**config.mk**
```make
export PLATFORM = ihp-sg13g2
export DESIGN_NAME = riscv_lsu_ctrl
export DESIGN_NICKNAME = d
export VERILOG_FILES = /design/src/rtl/riscv_pkg.sv /design/src/rtl/riscv_lsu_align.sv /design/src/rtl/riscv_lsu_ctrl.sv
export SDC_FILE = /design/constraint.sdc
export NUM_CORES = 1
export LEC_CHECK = 0
export ABC_AREA = 0
export BUFFER_PORTS_ARGS = -buffer_cell sg13g2_buf_2
export CAP_MARGIN = 20
export CORE_MARGIN = 18
export CORE_UTILIZATION = 41
export CTS_BUF_LIST = sg13g2_buf_8
export CTS_CLUSTER_DIAMETER = 150
export DETAILED_ROUTE_END_ITERATION = 7
export PLACE_DENSITY = 0.61
export SKIP_CTS_REPAIR_TIMING = 1
export SLEW_MARGIN = 0
export SYNTH_ARGS = -nofsm -noshare
export SYNTH_HDL_FRONTEND = slang
export SYNTH_SLANG_ARGS = --single-unit
```
**constraint.sdc**
```tcl
create_clock -name clk -period 1.6 [get_ports clk]
set_input_delay 0.08 -clock clk [delete_from_list [all_inputs] [get_ports clk]]
set_output_delay 0.08 -clock clk [all_outputs]
set_load 0.03 [all_outputs]
```
**src/rtl/riscv_pkg.sv**
```systemverilog
// riscv_pkg: shared LSU types, FSM states and access-size helpers
package riscv_pkg;
    typedef enum logic [1:0] {Byte_Access, Halfword_Access, Word_Access, Reserved} access_size_t;
    typedef enum logic [2:0] {IDLE, REQ0, WAIT0, REQ1, WAIT1, DONE} lsu_state_t;
    function automatic logic [3:0] size_mask(input access_size_t s);
        return (s == Byte_Access) ? 4'b0001 : (s == Halfword_Access) ? 4'b0011 : 4'b1111;
    endfunction
endpackage

```
**src/rtl/riscv_lsu_align.sv**
```systemverilog
// riscv_lsu_align: store lane shift and byte enables per word, load extraction and extension
module riscv_lsu_align
    import riscv_pkg::*;
(
    input  logic [1:0]   i_off,
    input  access_size_t i_size,
    input  logic [31:0]  i_wdata,
    input  logic [63:0]  i_rdata,
    input  logic         i_zext,
    output logic [3:0]   o_be0,
    output logic [3:0]   o_be1,
    output logic [31:0]  o_wd0,
    output logic [31:0]  o_wd1,
    output logic [31:0]  o_ld
);
    logic [4:0]  w_bits;
    logic [7:0]  w_be;
    logic [63:0] w_wd;
    logic [31:0] w_sh;
    assign w_bits = {i_off, 3'b000};
    assign w_be   = {4'b0000, size_mask(i_size)} << i_off;
    assign w_wd   = {32'h0, i_wdata} << w_bits;
    assign w_sh   = 32'(i_rdata >> w_bits);
    assign o_be0  = w_be[3:0];
    assign o_be1  = w_be[7:4];
    assign o_wd0  = w_wd[31:0];
    assign o_wd1  = w_wd[63:32];
    assign o_ld   = (i_size == Byte_Access)     ? {{24{~i_zext & w_sh[7]}}, w_sh[7:0]} :
                    (i_size == Halfword_Access) ? {{16{~i_zext & w_sh[15]}}, w_sh[15:0]} : w_sh;
endmodule

```
**src/rtl/riscv_lsu_ctrl.sv**
```systemverilog
// riscv_lsu_ctrl: load/store FSM with misaligned splitting, response timeout and core stall
module riscv_lsu_ctrl
    import riscv_pkg::*;
#(
    parameter int MISALIGN_SPLIT = 1,
    parameter int TIMEOUT        = 255,
    parameter int TO_W           = $clog2(TIMEOUT + 1)
) (
    input  logic        clk,
    input  logic        reset,
    input  logic        lsu_req_i,
    input  logic [31:0] lsu_addr_i,
    input  logic [1:0]  lsu_size_i,
    input  logic        lsu_wr_i,
    input  logic [31:0] lsu_wr_data_i,
    input  logic        lsu_zero_extnd_i,
    output logic        lsu_busy_o,
    output logic        lsu_done_o,
    output logic        lsu_err_o,
    output logic [31:0] lsu_rd_data_o,
    output logic        mem_req_o,
    input  logic        mem_gnt_i,
    output logic [31:0] mem_addr_o,
    output logic        mem_wr_o,
    output logic [3:0]  mem_be_o,
    output logic [31:0] mem_wr_data_o,
    input  logic        mem_rvalid_i,
    input  logic [31:0] mem_rd_data_i,
    input  logic        mem_err_i
);
    localparam int CW = (TO_W < 1) ? 1 : TO_W;
    lsu_state_t    r_state;
    lsu_state_t    w_next;
    access_size_t  r_size;
    logic [31:0]   r_addr;
    logic [31:0]   r_data;
    logic [31:0]   r_w0;
    logic [31:0]   r_rd;
    logic          r_wr;
    logic          r_zext;
    logic          r_split;
    logic          r_err;
    logic [CW-1:0] r_to;
    logic          w_mis;
    logic          w_req;
    logic          w_wait;
    logic          w_to_hit;
    logic          w_ok;
    logic [3:0]    w_be0;
    logic [3:0]    w_be1;
    logic [31:0]   w_wd0;
    logic [31:0]   w_wd1;
    logic [31:0]   w_ld;
    logic [63:0]   w_rd64;
    // a lane mask spilling past byte 3 means the access crosses a word boundary
    assign w_mis    = |(({4'b0000, size_mask(access_size_t'(lsu_size_i))} << lsu_addr_i[1:0]) >> 4);
    assign w_req    = (r_state == REQ0) || (r_state == REQ1);
    assign w_wait   = (r_state == WAIT0) || (r_state == WAIT1);
    assign w_to_hit = (TIMEOUT != 0) && !mem_rvalid_i && (r_to == CW'(TIMEOUT - 1));
    assign w_ok     = w_wait && mem_rvalid_i && !mem_err_i;
    assign w_rd64   = (r_state == WAIT1) ? {mem_rd_data_i, r_w0} : {32'h0, mem_rd_data_i};

    riscv_lsu_align u_align (
        .i_off   (r_addr[1:0]),
        .i_size  (r_size),
        .i_wdata (r_data),
        .i_rdata (w_rd64),
        .i_zext  (r_zext),
        .o_be0   (w_be0),
        .o_be1   (w_be1),
        .o_wd0   (w_wd0),
        .o_wd1   (w_wd1),
        .o_ld    (w_ld)
    );

    always_comb begin
        w_next = r_state;
        case (r_state)
            IDLE:    if (lsu_req_i) w_next = (w_mis && MISALIGN_SPLIT == 0) ? DONE : REQ0;
            REQ0:    if (mem_gnt_i) w_next = WAIT0;
            WAIT0:   if (mem_rvalid_i || w_to_hit) w_next = (w_ok && r_split) ? REQ1 : DONE;
            REQ1:    if (mem_gnt_i) w_next = WAIT1;
            WAIT1:   if (mem_rvalid_i || w_to_hit) w_next = DONE;
            default: w_next = IDLE;
        endcase
    end

    always_ff @(posedge clk) begin
        if (reset) begin
            r_state <= IDLE;
            r_size  <= Byte_Access;
            r_addr  <= '0;
            r_data  <= '0;
            r_w0    <= '0;
            r_rd    <= '0;
            r_wr    <= 1'b0;
            r_zext  <= 1'b0;
            r_split <= 1'b0;
            r_err   <= 1'b0;
            r_to    <= '0;
        end else begin
            r_state <= w_next;
            if (r_state == IDLE && lsu_req_i) begin
                r_addr  <= lsu_addr_i;
                r_size  <= access_size_t'(lsu_size_i);
                r_wr    <= lsu_wr_i;
                r_data  <= lsu_wr_data_i;
                r_zext  <= lsu_zero_extnd_i;
                r_split <= w_mis;
            end
            if (w_next == DONE && r_state != DONE) r_err <= (r_state == IDLE) || !w_ok;
            if (r_state == WAIT0 && mem_rvalid_i) r_w0 <= mem_rd_data_i;
            if (w_ok && !r_wr && w_next == DONE) r_rd <= w_ld;
            if (w_req && mem_gnt_i) r_to <= '0;
            else if (w_wait && !mem_rvalid_i) r_to <= r_to + CW'(1);
        end
    end

    assign lsu_busy_o    = (r_state == IDLE && lsu_req_i) || w_req || w_wait;
    assign lsu_done_o    = r_state == DONE;
    assign lsu_err_o     = (r_state == DONE) && r_err;
    assign lsu_rd_data_o = r_rd;
    assign mem_req_o     = w_req;
    assign mem_wr_o      = w_req && r_wr;
    assign mem_addr_o    = (r_state == REQ0) ? {r_addr[31:2], 2'b00} :
                           (r_state == REQ1) ? {r_addr[31:2] + 30'd1, 2'b00} : '0;
    assign mem_be_o      = (r_state == REQ0) ? w_be0 : (r_state == REQ1) ? w_be1 : '0;
    assign mem_wr_data_o = (r_state == REQ0) ? w_wd0 : (r_state == REQ1) ? w_wd1 : '0;
endmodule

```
**ihp-sg13g2_excerpts/config.mk**
```make
# Excerpt of ihp-sg13g2/config.mk
# The design's config.mk overrides what is set with ?=.
export DONT_USE_CELLS += \
sg13g2_lgcp_1 \
sg13g2_sighold \
sg13g2_slgcp_1 \
sg13g2_dfrbp_2
export MIN_ROUTING_LAYER    ?= Metal2
export MAX_ROUTING_LAYER    ?= Metal5
```
**ihp-sg13g2_excerpts/tech.lef**
```lef
# Excerpt of ihp-sg13g2/lef/sg13g2_tech.lef
LAYER Metal2
  TYPE ROUTING ;
  DIRECTION VERTICAL ;
  PITCH 0.48 ;
  WIDTH 0.20 ;
END Metal2
LAYER Metal3
  TYPE ROUTING ;
  DIRECTION HORIZONTAL ;
  PITCH 0.42 ;
  WIDTH 0.20 ;
END Metal3
LAYER Metal4
  TYPE ROUTING ;
  DIRECTION VERTICAL ;
  PITCH 0.48 ;
  WIDTH 0.20 ;
END Metal4
LAYER Metal5
  TYPE ROUTING ;
  DIRECTION HORIZONTAL ;
  PITCH 0.42 ;
  WIDTH 0.20 ;
END Metal5
# Excerpt of ihp-sg13g2/lef/sg13g2_stdcell.lef
SITE CoreSite
  CLASS CORE ;
  SIZE 0.48 BY 3.78 ;
END CoreSite
```
**ihp-sg13g2_excerpts/setRC.tcl**
```tcl
# Excerpt of ihp-sg13g2/setRC.tcl
# Resistance in kohm and capacitance in pF, per um of wire. Final timing uses extracted values instead.
set_layer_rc -layer Metal2 -resistance 2.53519E-03 -capacitance 1.69121E-04
set_layer_rc -layer Metal3 -resistance 1.54329E-03 -capacitance 1.82832E-04
set_layer_rc -layer Metal4 -resistance 6.31424E-04 -capacitance 1.66454E-04
set_layer_rc -layer Metal5 -resistance 6.84051E-04 -capacitance 8.57431E-05
set_wire_rc -signal -resistance 2.07259E-03 -capacitance 1.73072E-04
set_wire_rc -clock -resistance 2.48603E-03 -capacitance 1.44812E-04
```
**ihp-sg13g2_excerpts/cells.lib**
```liberty
/* An excerpt, not the whole library; the values are those that the flow read. Cells: for some kinds
   of gate, the type with the most instances after synthesis of the first run. Some cells of the
   worst setup path after layout of the first run are included. Delay tables are given for some arcs
   of that path, cut to the rows and columns near its slews and loads. Where several tables fit an
   arc's edges, the slowest sets its delay; tables that set no delay on this path are left out.
   Everything else is left out. */
/* ihp-sg13g2/lib/sg13g2_stdcell_typ_1p20V_25C.lib */
library (sg13g2_stdcell_typ_1p20V_25C) {
  delay_model : table_lookup;
  capacitive_load_unit (1,pf);
  leakage_power_unit : "1pW";
  time_unit : "1ns";
  voltage_unit : "1V";
  input_threshold_pct_fall : 50;
  input_threshold_pct_rise : 50;
  nom_temperature : 25;
  nom_voltage : 1.2;
  output_threshold_pct_fall : 50;
  output_threshold_pct_rise : 50;
  slew_lower_threshold_pct_fall : 20;
  slew_lower_threshold_pct_rise : 20;
  slew_upper_threshold_pct_fall : 80;
  slew_upper_threshold_pct_rise : 80;
  operating_conditions (sg13g2_stdcell_typ_1p20V_25C) {
    process : 1;
    temperature : 25;
    voltage : 1.2;
  }
  lu_table_template (TIMING_DELAY_7x7ds1) {
    variable_1 : input_net_transition;
    variable_2 : total_output_net_capacitance;
  }
  cell (sg13g2_a21oi_1) {
    area : 9.072;
    cell_leakage_power : 114.477;
    pin (Y) {
      direction : "output";
      function : "!((A1*A2)+B1)";
    }
    pin (A1) {
      direction : "input";
      capacitance : 0.00301392;
      rise_capacitance : 0.00298592;
      fall_capacitance : 0.00304192;
    }
    pin (A2) {
      direction : "input";
      capacitance : 0.00304949;
      rise_capacitance : 0.00309582;
      fall_capacitance : 0.00300316;
    }
    pin (B1) {
      direction : "input";
      capacitance : 0.00287829;
      rise_capacitance : 0.0029488;
      fall_capacitance : 0.00280779;
    }
  }
  cell (sg13g2_and4_2) {
    area : 16.3296;
    pin (X) {
      direction : "output";
      function : "(A*B*C*D)";
      timing () {
        related_pin : "B";
        timing_sense : positive_unate;
        timing_type : combinational;
        cell_rise (TIMING_DELAY_7x7ds1) {
          index_1 ("0.0186, 0.0966");
          index_2 ("0.001, 0.0468");
          values ( \
            "0.155848, 0.25536", \
            "0.186775, 0.286222" \
          );
        }
      }
    }
    pin (A) {
      direction : "input";
      capacitance : 0.00237367;
      rise_capacitance : 0.00236495;
      fall_capacitance : 0.0023824;
    }
    pin (B) {
      direction : "input";
      capacitance : 0.00249258;
      rise_capacitance : 0.00253172;
      fall_capacitance : 0.00245345;
    }
    pin (C) {
      direction : "input";
      capacitance : 0.00249039;
      rise_capacitance : 0.00253879;
      fall_capacitance : 0.00244199;
    }
    pin (D) {
      direction : "input";
      capacitance : 0.0024971;
      rise_capacitance : 0.00255491;
      fall_capacitance : 0.00243929;
    }
  }
  cell (sg13g2_buf_2) {
    area : 9.072;
    pin (X) {
      direction : "output";
      function : "A";
      timing () {
        related_pin : "A";
        timing_sense : positive_unate;
        timing_type : combinational;
        cell_rise (TIMING_DELAY_7x7ds1) {
          index_1 ("0.0186, 0.0966");
          index_2 ("0.001, 0.0468, 0.078");
          values ( \
            "0.0560683, 0.126202, 0.169967", \
            "0.0935084, 0.164723, 0.20844" \
          );
        }
      }
    }
    pin (A) {
      direction : "input";
      capacitance : 0.00261926;
      rise_capacitance : 0.002663;
      fall_capacitance : 0.00257552;
    }
  }
  cell (sg13g2_dfrbpq_1) {
    area : 48.9888;
    cell_leakage_power : 510.516;
    pin (Q) {
      direction : "output";
      function : "IQ";
    }
    pin (CLK) {
      direction : "input";
      capacitance : 0.00276968;
      rise_capacitance : 0.00296935;
      fall_capacitance : 0.00253673;
    }
    pin (D) {
      direction : "input";
      capacitance : 0.00141962;
      rise_capacitance : 0.00140953;
      fall_capacitance : 0.00142972;
    }
    pin (RESET_B) {
      direction : "input";
      capacitance : 0.00508666;
      rise_capacitance : 0.00509659;
      fall_capacitance : 0.00507838;
    }
    ff (IQ,IQN) {
      clear : "RESET_B'";
      clocked_on : "CLK";
      next_state : "D";
    }
  }
  cell (sg13g2_dfrbpq_2) {
    area : 50.8032;
    pin (Q) {
      direction : "output";
      function : "IQ";
      timing () {
        related_pin : "CLK";
        timing_sense : non_unate;
        timing_type : rising_edge;
        cell_rise (TIMING_DELAY_7x7ds1) {
          index_1 ("0.0186, 0.0966");
          index_2 ("0.001, 0.0468, 0.078");
          values ( \
            "0.167479, 0.239245, 0.282804", \
            "0.205028, 0.276785, 0.320311" \
          );
        }
      }
    }
    pin (CLK) {
      direction : "input";
      capacitance : 0.00277906;
      rise_capacitance : 0.00297907;
      fall_capacitance : 0.00254571;
    }
    pin (D) {
      direction : "input";
      capacitance : 0.00142328;
      rise_capacitance : 0.00141333;
      fall_capacitance : 0.00143324;
    }
    pin (RESET_B) {
      direction : "input";
      capacitance : 0.00513072;
      rise_capacitance : 0.00514108;
      fall_capacitance : 0.00512209;
    }
    ff (IQ,IQN) {
      clear : "RESET_B'";
      clocked_on : "CLK";
      next_state : "D";
    }
  }
  cell (sg13g2_nand2_1) {
    area : 7.2576;
    cell_leakage_power : 81.2456;
    pin (Y) {
      direction : "output";
      function : "!(A*B)";
    }
    pin (A) {
      direction : "input";
      capacitance : 0.00288593;
      rise_capacitance : 0.00292764;
      fall_capacitance : 0.00284422;
    }
    pin (B) {
      direction : "input";
      capacitance : 0.00297812;
      rise_capacitance : 0.00309603;
      fall_capacitance : 0.0028602;
    }
  }
  cell (sg13g2_nand3_1) {
    area : 9.072;
    pin (Y) {
      direction : "output";
      function : "!(A*B*C)";
      timing () {
        related_pin : "B";
        timing_sense : negative_unate;
        timing_type : combinational;
        cell_fall (TIMING_DELAY_7x7ds1) {
          index_1 ("0.0186, 0.0966");
          index_2 ("0.001, 0.0234, 0.039");
          values ( \
            "0.0533148, 0.188643, 0.281644", \
            "0.0793009, 0.223065, 0.316535" \
          );
        }
      }
    }
    pin (A) {
      direction : "input";
      capacitance : 0.00287977;
      rise_capacitance : 0.00291574;
      fall_capacitance : 0.0028438;
    }
    pin (B) {
      direction : "input";
      capacitance : 0.00300949;
      rise_capacitance : 0.00311491;
      fall_capacitance : 0.00290407;
    }
    pin (C) {
      direction : "input";
      capacitance : 0.00297917;
      rise_capacitance : 0.00310025;
      fall_capacitance : 0.00285809;
    }
  }
  cell (sg13g2_nand4_1) {
    area : 10.8864;
    pin (Y) {
      direction : "output";
      function : "!(A*B*C*D)";
      timing () {
        related_pin : "D";
        timing_sense : negative_unate;
        timing_type : combinational;
        cell_fall (TIMING_DELAY_7x7ds1) {
          index_1 ("0.0186, 0.0966, 0.174");
          index_2 ("0.001, 0.0234, 0.039");
          values ( \
            "0.0829563, 0.26089, 0.383439", \
            "0.108794, 0.289985, 0.412895", \
            "0.1265, 0.313436, 0.436884" \
          );
        }
      }
    }
    pin (A) {
      direction : "input";
      capacitance : 0.00287103;
      rise_capacitance : 0.00290247;
      fall_capacitance : 0.00283958;
    }
    pin (B) {
      direction : "input";
      capacitance : 0.00301034;
      rise_capacitance : 0.00310698;
      fall_capacitance : 0.00291369;
    }
    pin (C) {
      direction : "input";
      capacitance : 0.00302907;
      rise_capacitance : 0.00313842;
      fall_capacitance : 0.00291972;
    }
    pin (D) {
      direction : "input";
      capacitance : 0.00299934;
      rise_capacitance : 0.00312127;
      fall_capacitance : 0.00287742;
    }
  }
  cell (sg13g2_nor3_2) {
    area : 16.3296;
    pin (Y) {
      direction : "output";
      function : "!(A+B+C)";
      timing () {
        related_pin : "B";
        timing_sense : negative_unate;
        timing_type : combinational;
        cell_rise (TIMING_DELAY_7x7ds1) {
          index_1 ("0.0186, 0.0966");
          index_2 ("0.001, 0.0468");
          values ( \
            "0.0646975, 0.269395", \
            "0.0892436, 0.298488" \
          );
        }
      }
    }
    pin (A) {
      direction : "input";
      capacitance : 0.00575969;
      rise_capacitance : 0.00569391;
      fall_capacitance : 0.00582547;
    }
    pin (B) {
      direction : "input";
      capacitance : 0.0057518;
      rise_capacitance : 0.00575015;
      fall_capacitance : 0.00575344;
    }
    pin (C) {
      direction : "input";
      capacitance : 0.00557185;
      rise_capacitance : 0.00574315;
      fall_capacitance : 0.00540054;
    }
  }
  cell (sg13g2_xor2_1) {
    area : 14.5152;
    pin (X) {
      direction : "output";
      function : "(A^B)";
      timing () {
        related_pin : "B";
        timing_sense : positive_unate;
        timing_type : combinational;
        when : "!A";
        cell_fall (TIMING_DELAY_7x7ds1) {
          index_1 ("0.0186, 0.0966");
          index_2 ("0.001, 0.0234");
          values ( \
            "0.0809645, 0.141876", \
            "0.112178, 0.174534" \
          );
        }
      }
    }
    pin (A) {
      direction : "input";
      capacitance : 0.00574527;
      rise_capacitance : 0.00581365;
      fall_capacitance : 0.00567688;
    }
    pin (B) {
      direction : "input";
      capacitance : 0.00513561;
      rise_capacitance : 0.00521677;
      fall_capacitance : 0.00505445;
    }
  }
}
```
-- The excerpt's cells in the synthesized netlist of the first run
- instances and area (library cell ; count ; area of all instances (µm²)):
    nand2_1 ; 228 ; 1654.7
    dfrbpq_1 ; 145 ; 7103.4
    a21oi_1 ; 123 ; 1115.9
    xor2_1 ; 26 ; 377.4
    nand3_1 ; 25 ; 226.8
    buf_2 ; 12 ; 108.9
    nand4_1 ; 10 ; 108.9
    nor3_2 ; 3 ; 49.0
    other types (28) ; 510 ; 5891.3
    all cells ; 1082 ; 16636.2

-- Slew, load and delay along the final worst setup path of the first run
With extracted wires. A load is pins plus wire; the timer also models wire resistance, so a delay can differ from the table's value at that load.
- kind: register to output
- launch clock arrival: 0.3019 ns
- arc by arc (library cell ; timing arc ; edges ; input wire delay (ns) ; input slew (ns) ; fanout ; output load (pF) ; cell delay (ns) ; arrival at the output (ns)):
    dfrbpq_2 ; CLK to Q ; rise to rise ; 0.0000 ; 0.0260 ; 3 ; 0.0160 ; 0.1945 ; 0.4964
    nand4_1 ; D to Y ; rise to fall ; 0.0001 ; 0.0454 ; 1 ; 0.0053 ; 0.1265 ; 0.6230
    buf_4 ; A to X ; fall to fall ; 0.0000 ; 0.0974 ; 2 ; 0.0157 ; 0.1104 ; 0.7334
    nor3_2 ; B to Y ; fall to rise ; 0.0004 ; 0.0290 ; 2 ; 0.0097 ; 0.1068 ; 0.8406
    and4_2 ; B to X ; rise to rise ; 0.0001 ; 0.0961 ; 8 ; 0.0325 ; 0.2547 ; 1.0954
    buf_1 ; A to X ; rise to rise ; 0.0004 ; 0.1000 ; 1 ; 0.0045 ; 0.0943 ; 1.1902
    nand3_1 ; B to Y ; rise to fall ; 0.0000 ; 0.0309 ; 1 ; 0.0062 ; 0.0889 ; 1.2791
    xor2_1 ; B to X ; fall to fall ; 0.0000 ; 0.0777 ; 1 ; 0.0065 ; 0.1198 ; 1.3990
    nor2_1 ; B to Y ; fall to rise ; 0.0001 ; 0.0651 ; 1 ; 0.0061 ; 0.0809 ; 1.4799
    buf_2 ; A to X ; rise to rise ; 0.0001 ; 0.0736 ; 1 ; 0.0381 ; 0.1390 ; 1.6190
- arrival: 1.6203 ns
- required time: 1.5200 ns
- path slack: -0.1003 ns

==> results of run 1 <==
how the worst max path moves through the flow:
stage	startpoint	end	cells after the start	slack (ns)
after floorplan	r_state[1]	mem_addr_o[31]	8	0.09
after global placement	r_state[1]	r_addr[3]	7	0.09
after detailed placement	r_state[1]	r_addr[3]	7	0.05
after CTS	r_addr[5]	mem_addr_o[25]	8	-0.19
after global routing	r_addr[8]	mem_addr_o[28]	9	-0.22
final	r_addr[8]	mem_addr_o[28]	9	-0.10
power by group:
group          total, uW  switching (uW)  internal, uW
Sequential          5210             103          5110
Combinational       1390             742           643
Clock               3500            1230          2270
cells in the mapped netlist, types with 12 or more instances:
master	instances	area (sq um)
nand3_1	25	227
nand2_1	228	1650
o21ai_1	42	381
nor2_1	82	595
nor3_1	13	118
buf_1	74	537
a22oi_1	50	542
buf_2	12	109
xor2_1	26	377
a21oi_1	123	1120
mux2_1	61	1110
a221oi_1	26	377
dfrbpq_1	145	7100
mux4_1	21	800
inv_1	41	223
xnor2_1	14	203
and2_1	16	145
per-stage QoR:
stage               hold slack, ns  power, uW  setup slack, ns  cells
finish                     0.00445      10100           -0.100   1665
global route              0.000814      10400           -0.216   1665
CTS                        -0.0771       9920           -0.185   1544
detailed placement           0.257       6420           0.0478   1480
global placement             0.253       6410           0.0895   1480
floorplan                    0.186       5980           0.0923   1227
state kept, by name, summed over array words and instances (netlist names):
name,cells
r_wr,1
r_to,8
r_state,3
r_w0,32
r_split,1
r_size,2
r_zext,1
lsu_rd_data_o,32
r_data,32
r_err,1
r_addr,32
routing by layer:
metal,up-vias,GRT usage (%)
Metal3,240,16.8
Metal5,-,0
Metal4,3,0.363
Metal2,4248,21.5
Metal1,4863,-
cell type report:
| class | instances | area (sq um) | share of cell area, % |
|---|---|---|---|
| flip-flops and latches | 145 | 7130 | 30.9 |
| inverters | 44 | 252 | 1.09 |
| multi-input cells | 792 | 8420 | 36.5 |
| repair buffers | 473 | 4960 | 21.5 |
| clock buffers | 49 | 1160 | 5.01 |
| tie cells | 147 | 1070 | 4.63 |
| clock inverters | 15 | 81.6 | 0.354 |
logic make-up after synthesis:
logic type | Yosys count | synth area share (%)
AND/OR/NAND/NOR | 418 | 20.1
AO/OA/AOI/OAI | 252 | 15.4
flip-flops | 145 | 42.7
buffers and inverters | 143 | 6.81
multiplexers | 82 | 11.5
XOR/XNOR | 40 | 3.49
other | 2 | 0.0873
critical path, delay by kind of cell (launching register included):
kind / cells / cell delay, ns
simple gates: 5 / 0.66
buf+inv: 3 / 0.34
flops: 1 / 0.19
xor+xnor: 1 / 0.12
==> results.sh, run 1 <==
export IMPL_wl_metal4_microns=1850
export IMPL_highest_layer="Metal5"
export IMPL_cp_slowest_cell="and4_2"
export IMPL_drc=0
export IMPL_crit_chain="nand4_1 -> buf_4 -> nor3_2 -> and4_2 -> buf_1 -> nand3_1 -> xor2_1 -> nor2_1 -> buf_2"
export IMPL_cts_clk_slew_worst_paths_ns=0.03
export IMPL_coreArea_sq_um=40300
export IMPL_worstRegToRegCells=9
export IMPL_fmax_mhz=588
export IMPL_die_x_microns=237
export IMPL_dp_hpwl_microns=33800
export IMPL_insertion_delay_ns=0.31
export IMPL_slew_viol_final=0
export IMPL_ys_types=36
export IMPL_crit_fanout=8
export IMPL_max_cap_violations=0
export IMPL_synth_seq_cells=145
export IMPL_cts_buffers=49
export IMPL_status="complete, but fails checks"
export IMPL_syn_inst=1082
export IMPL_dieArea_sq_um=56400
export IMPL_worst_slack_ns=-0.100
export IMPL_vdd_drop_max_mv=9.57
export IMPL_num_vias=9354
export IMPL_crit_arrival_ns=1.62
export IMPL_ys_seq_area_share_pct=42.7
export IMPL_rows=53
export IMPL_max_stage_delay_ns=0.25
export IMPL_r2r_end="lsu_rd_data_o[20]"
export IMPL_drv_fanout=1
export IMPL_initial_core_util_pct=41.3
export IMPL_final_nets=1758
export IMPL_rsz0062_at_grt="yes"
export IMPL_grt_usage_pct=9.56
export IMPL_slew_headroom_pct=88.1
export IMPL_diodes=0
export IMPL_setup_tns_ns=-0.544
export IMPL_wl_per_cell_microns=26.1
export IMPL_clockRootBuffer="buf_8"
export IMPL_pin_count=211
export IMPL_routedLengthmetal2_microns=21400
export IMPL_p_leak_uw=1.22
export IMPL_synth_area_sq_um=16600
export IMPL_hold_path_class="in -> reg"
export IMPL_power_density_nw_per_um2=438
export IMPL_finalHoldViolations=0
export IMPL_hp_start="mem_rd_data_i[13]"
export IMPL_grt_overflow=0
export IMPL_numPortBuffers=208
export IMPL_hold_depth=3
export IMPL_grt_pass1_vias=9245
export IMPL_synthFlopType="dfrbpq_1"
export IMPL_setup_viol=9
export IMPL_grt_max_degree=17
export IMPL_postRouteAntennaNets=0
export IMPL_fin_skew_ns=0.00826
export IMPL_tap_cells=0
export IMPL_routabilityCongestion=0.510
export IMPL_final_common_cell="buf_2"
export IMPL_hold_end="r_w0[13]"
export IMPL_violations="max-fanout violations, negative setup slack"
export IMPL_grt_pass1_wl_microns=62400
export IMPL_drt_iter0_markers=546
export IMPL_crit_type="reg -> out"
export IMPL_cts_htree_levels=5
export IMPL_via_per_inst=5.62
export IMPL_mostFrequentLayoutCells="buf_2 (240), nand2_1 (227), tiehi (145), dfrbpq_1 (133), a21oi_1 (122)"
export IMPL_placedInstanceArea_sq_um=19900
export IMPL_dr_pass1_iters=5
export IMPL_critPathLaunchType="register"
export IMPL_r2r_slack_ns=0.13
export IMPL_wl_metal3_microns=20100
export IMPL_tritoncts="built"
export IMPL_postSynthAreaPerCell_sq_um=15.4
export IMPL_drive_gt1_share_pct=20.5
export IMPL_layout_min_cycle_time_ns=1.70
export IMPL_syn2layout_area_growth_pct=38.6
export IMPL_utilization_pct=57.2
export IMPL_final_period_utilization_pct=106
export IMPL_cp_required_ns=1.52
export IMPL_end_kind="output pin"
export IMPL_n_fill_cell=2253
export IMPL_worstMarginPinSlew_ns=0.297
export IMPL_fin_area_sq_um=23100
export IMPL_clock_sinks=145
export IMPL_die_y_microns=237
export IMPL_antenna_found_initial=0
export IMPL_yosys_warnings=1
export IMPL_routed_wl_microns=43400
export IMPL_clk_path_buf_depth=3
export IMPL_r2r_start="r_state[1]"
(Power assumes the default switching activity.)
==> run 2: changes to the inputs <==
--- a/config.mk
+++ b/config.mk
@@ -5,13 +5,13 @@
 export SDC_FILE = /design/constraint.sdc
 export NUM_CORES = 1
 export LEC_CHECK = 0
-export ABC_AREA = 0
 export BUFFER_PORTS_ARGS = -buffer_cell sg13g2_buf_2
 export CAP_MARGIN = 20
 export CORE_MARGIN = 18
 export CORE_UTILIZATION = 41
 export CTS_BUF_LIST = sg13g2_buf_8
 export CTS_CLUSTER_DIAMETER = 150
+export CTS_CLUSTER_SIZE = 6
 export DETAILED_ROUTE_END_ITERATION = 7
 export PLACE_DENSITY = 0.61
 export SKIP_CTS_REPAIR_TIMING = 1
==> constraint.sdc (replaced) <==
create_clock -name clk -period 1.6 [get_ports clk]
set_input_delay 0.08 -clock clk [delete_from_list [all_inputs] [get_ports clk]]
set_output_delay 0.08 -clock clk [all_outputs]
set_load 0.1 [all_outputs]
==> run 2 against run 1 <==
  * Non-clock buffer count unchanged
  * Global-route usage about the same
  * Critical path depth down 1
  * Power up 3.9%
  * First-iteration DRC count up 10%
  * The run still ends with max-fanout violations, negative setup slack unresolved
  * Clock skew down 0.0030 ns
  * Die area unchanged
  * Critical endpoint is now mem_addr_o[30]
  * Sequential power about the same
  * Clock-buffer cell count unchanged
==> results.sh, run 2 (synthesis results as in run 1) <==
export IMPL_status="complete, but fails checks"
export IMPL_violations="max-fanout violations, negative setup slack"
export IMPL_tap_cells=0
export IMPL_hold_path_class="in -> reg"
export IMPL_utilization_pct=61.4
export IMPL_postRouteAntennaNets=0
export IMPL_grt_pass1_wl_microns=62200
export IMPL_worst_slack_ns=-0.150
export IMPL_clock_sinks=145
export IMPL_antenna_found_initial=0
export IMPL_fin_skew_ns=0.00526
export IMPL_rows=53
export IMPL_critPathLaunchType="register"
export IMPL_final_period_utilization_pct=109
export IMPL_slew_headroom_pct=86.6
export IMPL_slew_viol_final=0
export IMPL_grt_max_degree=17
export IMPL_layout_min_cycle_time_ns=1.75
export IMPL_n_fill_cell=2069
export IMPL_grt_overflow=0
export IMPL_mostFrequentLayoutCells="nand2_1 (219), buf_2 (187), tiehi (145), dfrbpq_1 (137)"
export IMPL_grt_pass1_vias=9227
export IMPL_wl_metal4_microns=1010
export IMPL_cp_required_ns=1.52
export IMPL_finalHoldViolations=0
export IMPL_num_vias=9237
export IMPL_wl_metal3_microns=20200
export IMPL_highest_layer="Metal5"
export IMPL_max_cap_violations=0
export IMPL_routedLengthmetal2_microns=22100
export IMPL_grt_usage_pct=9.58
export IMPL_crit_arrival_ns=1.67
export IMPL_post_place_ws_ns=0.0289
export IMPL_initial_core_util_pct=41.3
export IMPL_final_nets=1758
export IMPL_power_density_nw_per_um2=425
export IMPL_routabilityCongestion=0.549
export IMPL_vdd_drop_max_mv=8.84
export IMPL_clockRootBuffer="buf_8"
export IMPL_wl_per_cell_microns=26.1
export IMPL_fin_area_sq_um=24700
export IMPL_drc=0
export IMPL_p_leak_uw=1.18
export IMPL_cts_clk_slew_worst_paths_ns=0.03
export IMPL_crit_type="reg -> out"
export IMPL_clk_path_buf_depth=3
export IMPL_dr_pass1_iters=5
export IMPL_setup_viol=12
export IMPL_worstMarginPinSlew_ns=0.335
export IMPL_cts_buffers=49
export IMPL_dp_hpwl_microns=33700
export IMPL_end_kind="output pin"
export IMPL_cts_htree_levels=5
export IMPL_fmax_mhz=571
export IMPL_coreArea_sq_um=40300
export IMPL_crit_fanout=5
export IMPL_diodes=0
export IMPL_placedInstanceArea_sq_um=21400
export IMPL_syn2layout_area_growth_pct=48.6
export IMPL_dieArea_sq_um=56400
export IMPL_die_y_microns=237
export IMPL_drt_iter0_markers=603
export IMPL_pin_count=211
export IMPL_routed_wl_microns=43400
export IMPL_tritoncts="built"
export IMPL_report_power_total_uw=10500
export IMPL_final_common_cell="nand2_1"
export IMPL_numPortBuffers=208
export IMPL_drive_gt1_share_pct=22.8
export IMPL_drv_fanout=1
export IMPL_rsz0062_at_grt="yes"
export IMPL_die_x_microns=237
export IMPL_via_per_inst=5.55
export IMPL_insertion_delay_ns=0.30
## run 2: final cells by class
cell class              count  area (sq um)  area share [%]
multi-input cells         792          8600            34.8
flip-flops and latches    145          7120            28.8
repair buffers            473          6440            26.1
clock buffers              49          1160            4.68
tie cells                 147          1070            4.32
inverters                  44           258            1.04
clock inverters            15          81.6           0.330
## run 2: layer usage
layer	up-vias	GRT usage, %
Metal1	4874	-
Metal2	4198	22.2
Metal3	158	16.6
Metal4	7	0
Metal5	-	0
## run 2: power breakdown
| part | internal [uW] | switching [uW] |
|---|---|---|
| Combinational | 804 | 998 |
| Sequential | 5110 | 95.8 |
| Clock | 2270 | 1220 |
## run 2: critical path, cell delays in order (launching register included)
cell,delay [ns]
dfrbpq_1,0.18
nand4_1,0.19
nor3_2,0.15
and4_2,0.26
buf_2,0.11
nand3_1,0.10
xor2_1,0.13
nor2_2,0.12
buf_16,0.12
## run 2: stage by stage
step / hold slack [ns] / instances / TNS (ns)
after floorplan: 0.186 / 1227 / 0
after global placement: 0.252 / 1487 / 0
after detailed placement: 0.257 / 1487 / 0
after CTS: -0.0776 / 1551 / -9.05
after global routing: 0.00189 / 1665 / -4.38
final: 0.00450 / 1665 / -0.793
## run 2: path summary, 6_finish.rpt
check / from / endpoint / slack, ns / cells after the start
setup reg to reg: r_state[1] / lsu_rd_data_o[27] / 0.12 / 9
hold reg to reg: lsu_rd_data_o[10] / lsu_rd_data_o[10] / 0.30 / 2
setup / recovery: r_addr[2] / mem_addr_o[30] / -0.15 / 8
hold / removal: mem_rd_data_i[2] / r_w0[2] / 0.004 / 3
==> run 3: changes to the inputs <==
--- a/config.mk
+++ b/config.mk
@@ -6,15 +6,17 @@
 export NUM_CORES = 1
 export LEC_CHECK = 0
 export BUFFER_PORTS_ARGS = -buffer_cell sg13g2_buf_2
-export CAP_MARGIN = 20
+export CAP_MARGIN = 0
 export CORE_MARGIN = 18
 export CORE_UTILIZATION = 41
 export CTS_BUF_LIST = sg13g2_buf_8
 export CTS_CLUSTER_DIAMETER = 150
 export CTS_CLUSTER_SIZE = 6
 export DETAILED_ROUTE_END_ITERATION = 7
+export MAX_ROUTING_LAYER = Metal4
 export PLACE_DENSITY = 0.61
 export SKIP_CTS_REPAIR_TIMING = 1
+export SKIP_LAST_GASP = 1
 export SLEW_MARGIN = 0
 export SYNTH_ARGS = -nofsm -noshare
 export SYNTH_HDL_FRONTEND = slang
==> run 3 against run 2 <==
  * The flow still finishes with violations (max-fanout violations, negative setup slack)
  * Clock skew decreased by 0.00061 ns
  * Clock-buffer cell count unchanged
  * Power about the same
  * Cell area about the same
  * Utilization about the same
  * Fmax about the same
  * Worst hold slack improved by 0.0044 ns
  * Via count increased by 0.23%
  * Sequential cell count unchanged
  * Register-to-register slack about the same
  * Highest routed layer is now Metal4
==> results.sh, run 3 (synthesis results as in run 1) <==
export IMPL_slew_headroom_pct=86.5
export IMPL_initial_core_util_pct=41.3
export IMPL_numPortBuffers=208
export IMPL_final_nets=1758
export IMPL_r2r_end="lsu_rd_data_o[24]"
export IMPL_cts_clk_slew_worst_paths_ns=0.03
export IMPL_n_fill_cell=2072
export IMPL_crit_arrival_ns=1.67
export IMPL_seq_power_share_pct=49.6
export IMPL_finalHoldViolations=0
export IMPL_switching_share_pct=22.0
export IMPL_dr_pass1_iters=6
export IMPL_post_place_ws_ns=0.0289
export IMPL_die_x_microns=237
export IMPL_num_vias=9258
export IMPL_slew_viol_final=0
export IMPL_routabilityCongestion=0.685
export IMPL_power_density_nw_per_um2=424
export IMPL_grt_overflow=0
export IMPL_via_per_inst=5.56
export IMPL_wl_per_cell_microns=26.0
export IMPL_dieArea_sq_um=56400
export IMPL_worstRegToRegCells=8
export IMPL_drv_fanout=1
export IMPL_fin_skew_ns=0.00465
export IMPL_grt_pass1_vias=9292
export IMPL_syn2layout_area_growth_pct=48.6
export IMPL_cp_required_ns=1.52
export IMPL_setup_viol=10
export IMPL_r2r_start="r_addr[0]"
export IMPL_insertion_delay_ns=0.30
export IMPL_routed_wl_microns=43300
export IMPL_status="complete, but fails checks"
export IMPL_p_switching_uw=2310
export IMPL_r2r_slack_ns=0.12
export IMPL_pin_count=211
export IMPL_tritoncts="built"
export IMPL_cts_buffers=49
export IMPL_critPathLaunchType="register"
export IMPL_drive_gt1_share_pct=22.6
export IMPL_diodes=0
export IMPL_clk_path_buf_depth=3
export IMPL_final_common_cell="nand2_1"
export IMPL_tap_cells=0
export IMPL_final_period_utilization_pct=109
export IMPL_cts_htree_levels=5
export IMPL_worst_slack_ns=-0.150
export IMPL_drt_iter0_markers=597
export IMPL_grt_max_degree=17
export IMPL_dp_hpwl_microns=33700
export IMPL_grt_usage_pct=13.3
export IMPL_rsz0062_at_grt="yes"
export IMPL_multi_input_area_sq_um=8600
export IMPL_fmax_mhz=571
export IMPL_vdd_drop_max_mv=8.82
export IMPL_combPwrFrac_pct=17.2
export IMPL_intPower_uw=8180
export IMPL_clock_sinks=145
export IMPL_coreArea_sq_um=40300
export IMPL_setup_tns_ns=-0.808
export IMPL_clockRootBuffer="buf_8"
export IMPL_antenna_found_initial=0
export IMPL_violations="max-fanout violations, negative setup slack"
export IMPL_seqCellArea_sq_um=7120
export IMPL_die_y_microns=237
export IMPL_worstMarginPinSlew_ns=0.339
export IMPL_mostFrequentLayoutCells="nand2_1 (219), buf_2 (182), tiehi (145), dfrbpq_1 (137), buf_1 (119)"
export IMPL_clkPwrFrac_pct=33.2
export IMPL_max_cap_violations=0
export IMPL_hold_path_class="in -> reg"
export IMPL_grt_pass1_wl_microns=62400
export IMPL_drc=0
export IMPL_end_kind="output pin"
export IMPL_worstSetupEndpoint="mem_addr_o[30]"
export IMPL_postRouteAntennaNets=0
export IMPL_p_leak_uw=1.18
export IMPL_layout_min_cycle_time_ns=1.75
export IMPL_crit_type="reg -> out"
export IMPL_rows=53
export IMPL_crit_fanout=5
export IMPL_cp_startpoint="r_addr[2]"
==> run 3: worst max-delay path: stages (launching register included) <==
cell	delay [ns]
dfrbpq_1	0.18
nand4_1	0.19
nor3_2	0.15
and4_2	0.26
buf_2	0.11
nand3_1	0.10
xor2_1	0.13
nor2_2	0.12
buf_16	0.12
==> run 3: through the flow <==
step	hold WS, ns	std cells	utilization (%)	total power [uW]	area, sq um
final	0.00893	1665	61.4	10500	24700
after global routing	0.00122	1665	61.4	10900	24700
after CTS	-0.0776	1551	56.1	10300	22600
after detailed placement	0.257	1487	53.1	6810	21400
after global placement	0.252	1487	53.1	6800	21400
after floorplan	0.186	1227	-	6220	17900
==> run 3: power groups by stage <==
stage	Combinational, uW	Clock, uW	Sequential (uW)
2_1_floorplan	1010	0	5210
4_1_cts	1580	3520	5200
5_1_grt	1930	3710	5220
3_3_place_gp	1560	0	5230
3_5_place_dp	1570	0	5240
6_report	1800	3490	5200
==> run 3: final cells by class <==
cell class / instances / area share, %
multi-input cells: 792 / 34.8
flip-flops and latches: 145 / 28.8
inverters: 44 / 1.04
tie cells: 147 / 4.32
clock buffers: 49 / 4.68
repair buffers: 473 / 26.1
clock inverters: 15 / 0.330
==> run 3: routing by layer <==
layer,vias up,share of wire [%],global-route usage [%],routed length (microns)
Metal3,202,47,16.6,20200
Metal1,4878,-,-,-
Metal5,-,0,-,0
Metal2,4178,50,22.3,21800
Metal4,0,2.9,0,1240
==> run 3: worst min path at each step <==
stage / from / end / slack [ns] / depth (start not counted)
3_3_place_gp: lsu_addr_i[29] / r_addr[29] / 0.25 / 3
4_1_cts: lsu_addr_i[16] / r_addr[16] / -0.08 / 3
6_report: mem_rd_data_i[2] / r_w0[2] / 0.009 / 3
2_1_floorplan: lsu_addr_i[0] / r_addr[0] / 0.19 / 2
5_1_grt: mem_rd_data_i[2] / r_w0[2] / 0.001 / 3
3_5_place_dp: lsu_addr_i[16] / r_addr[16] / 0.26 / 3
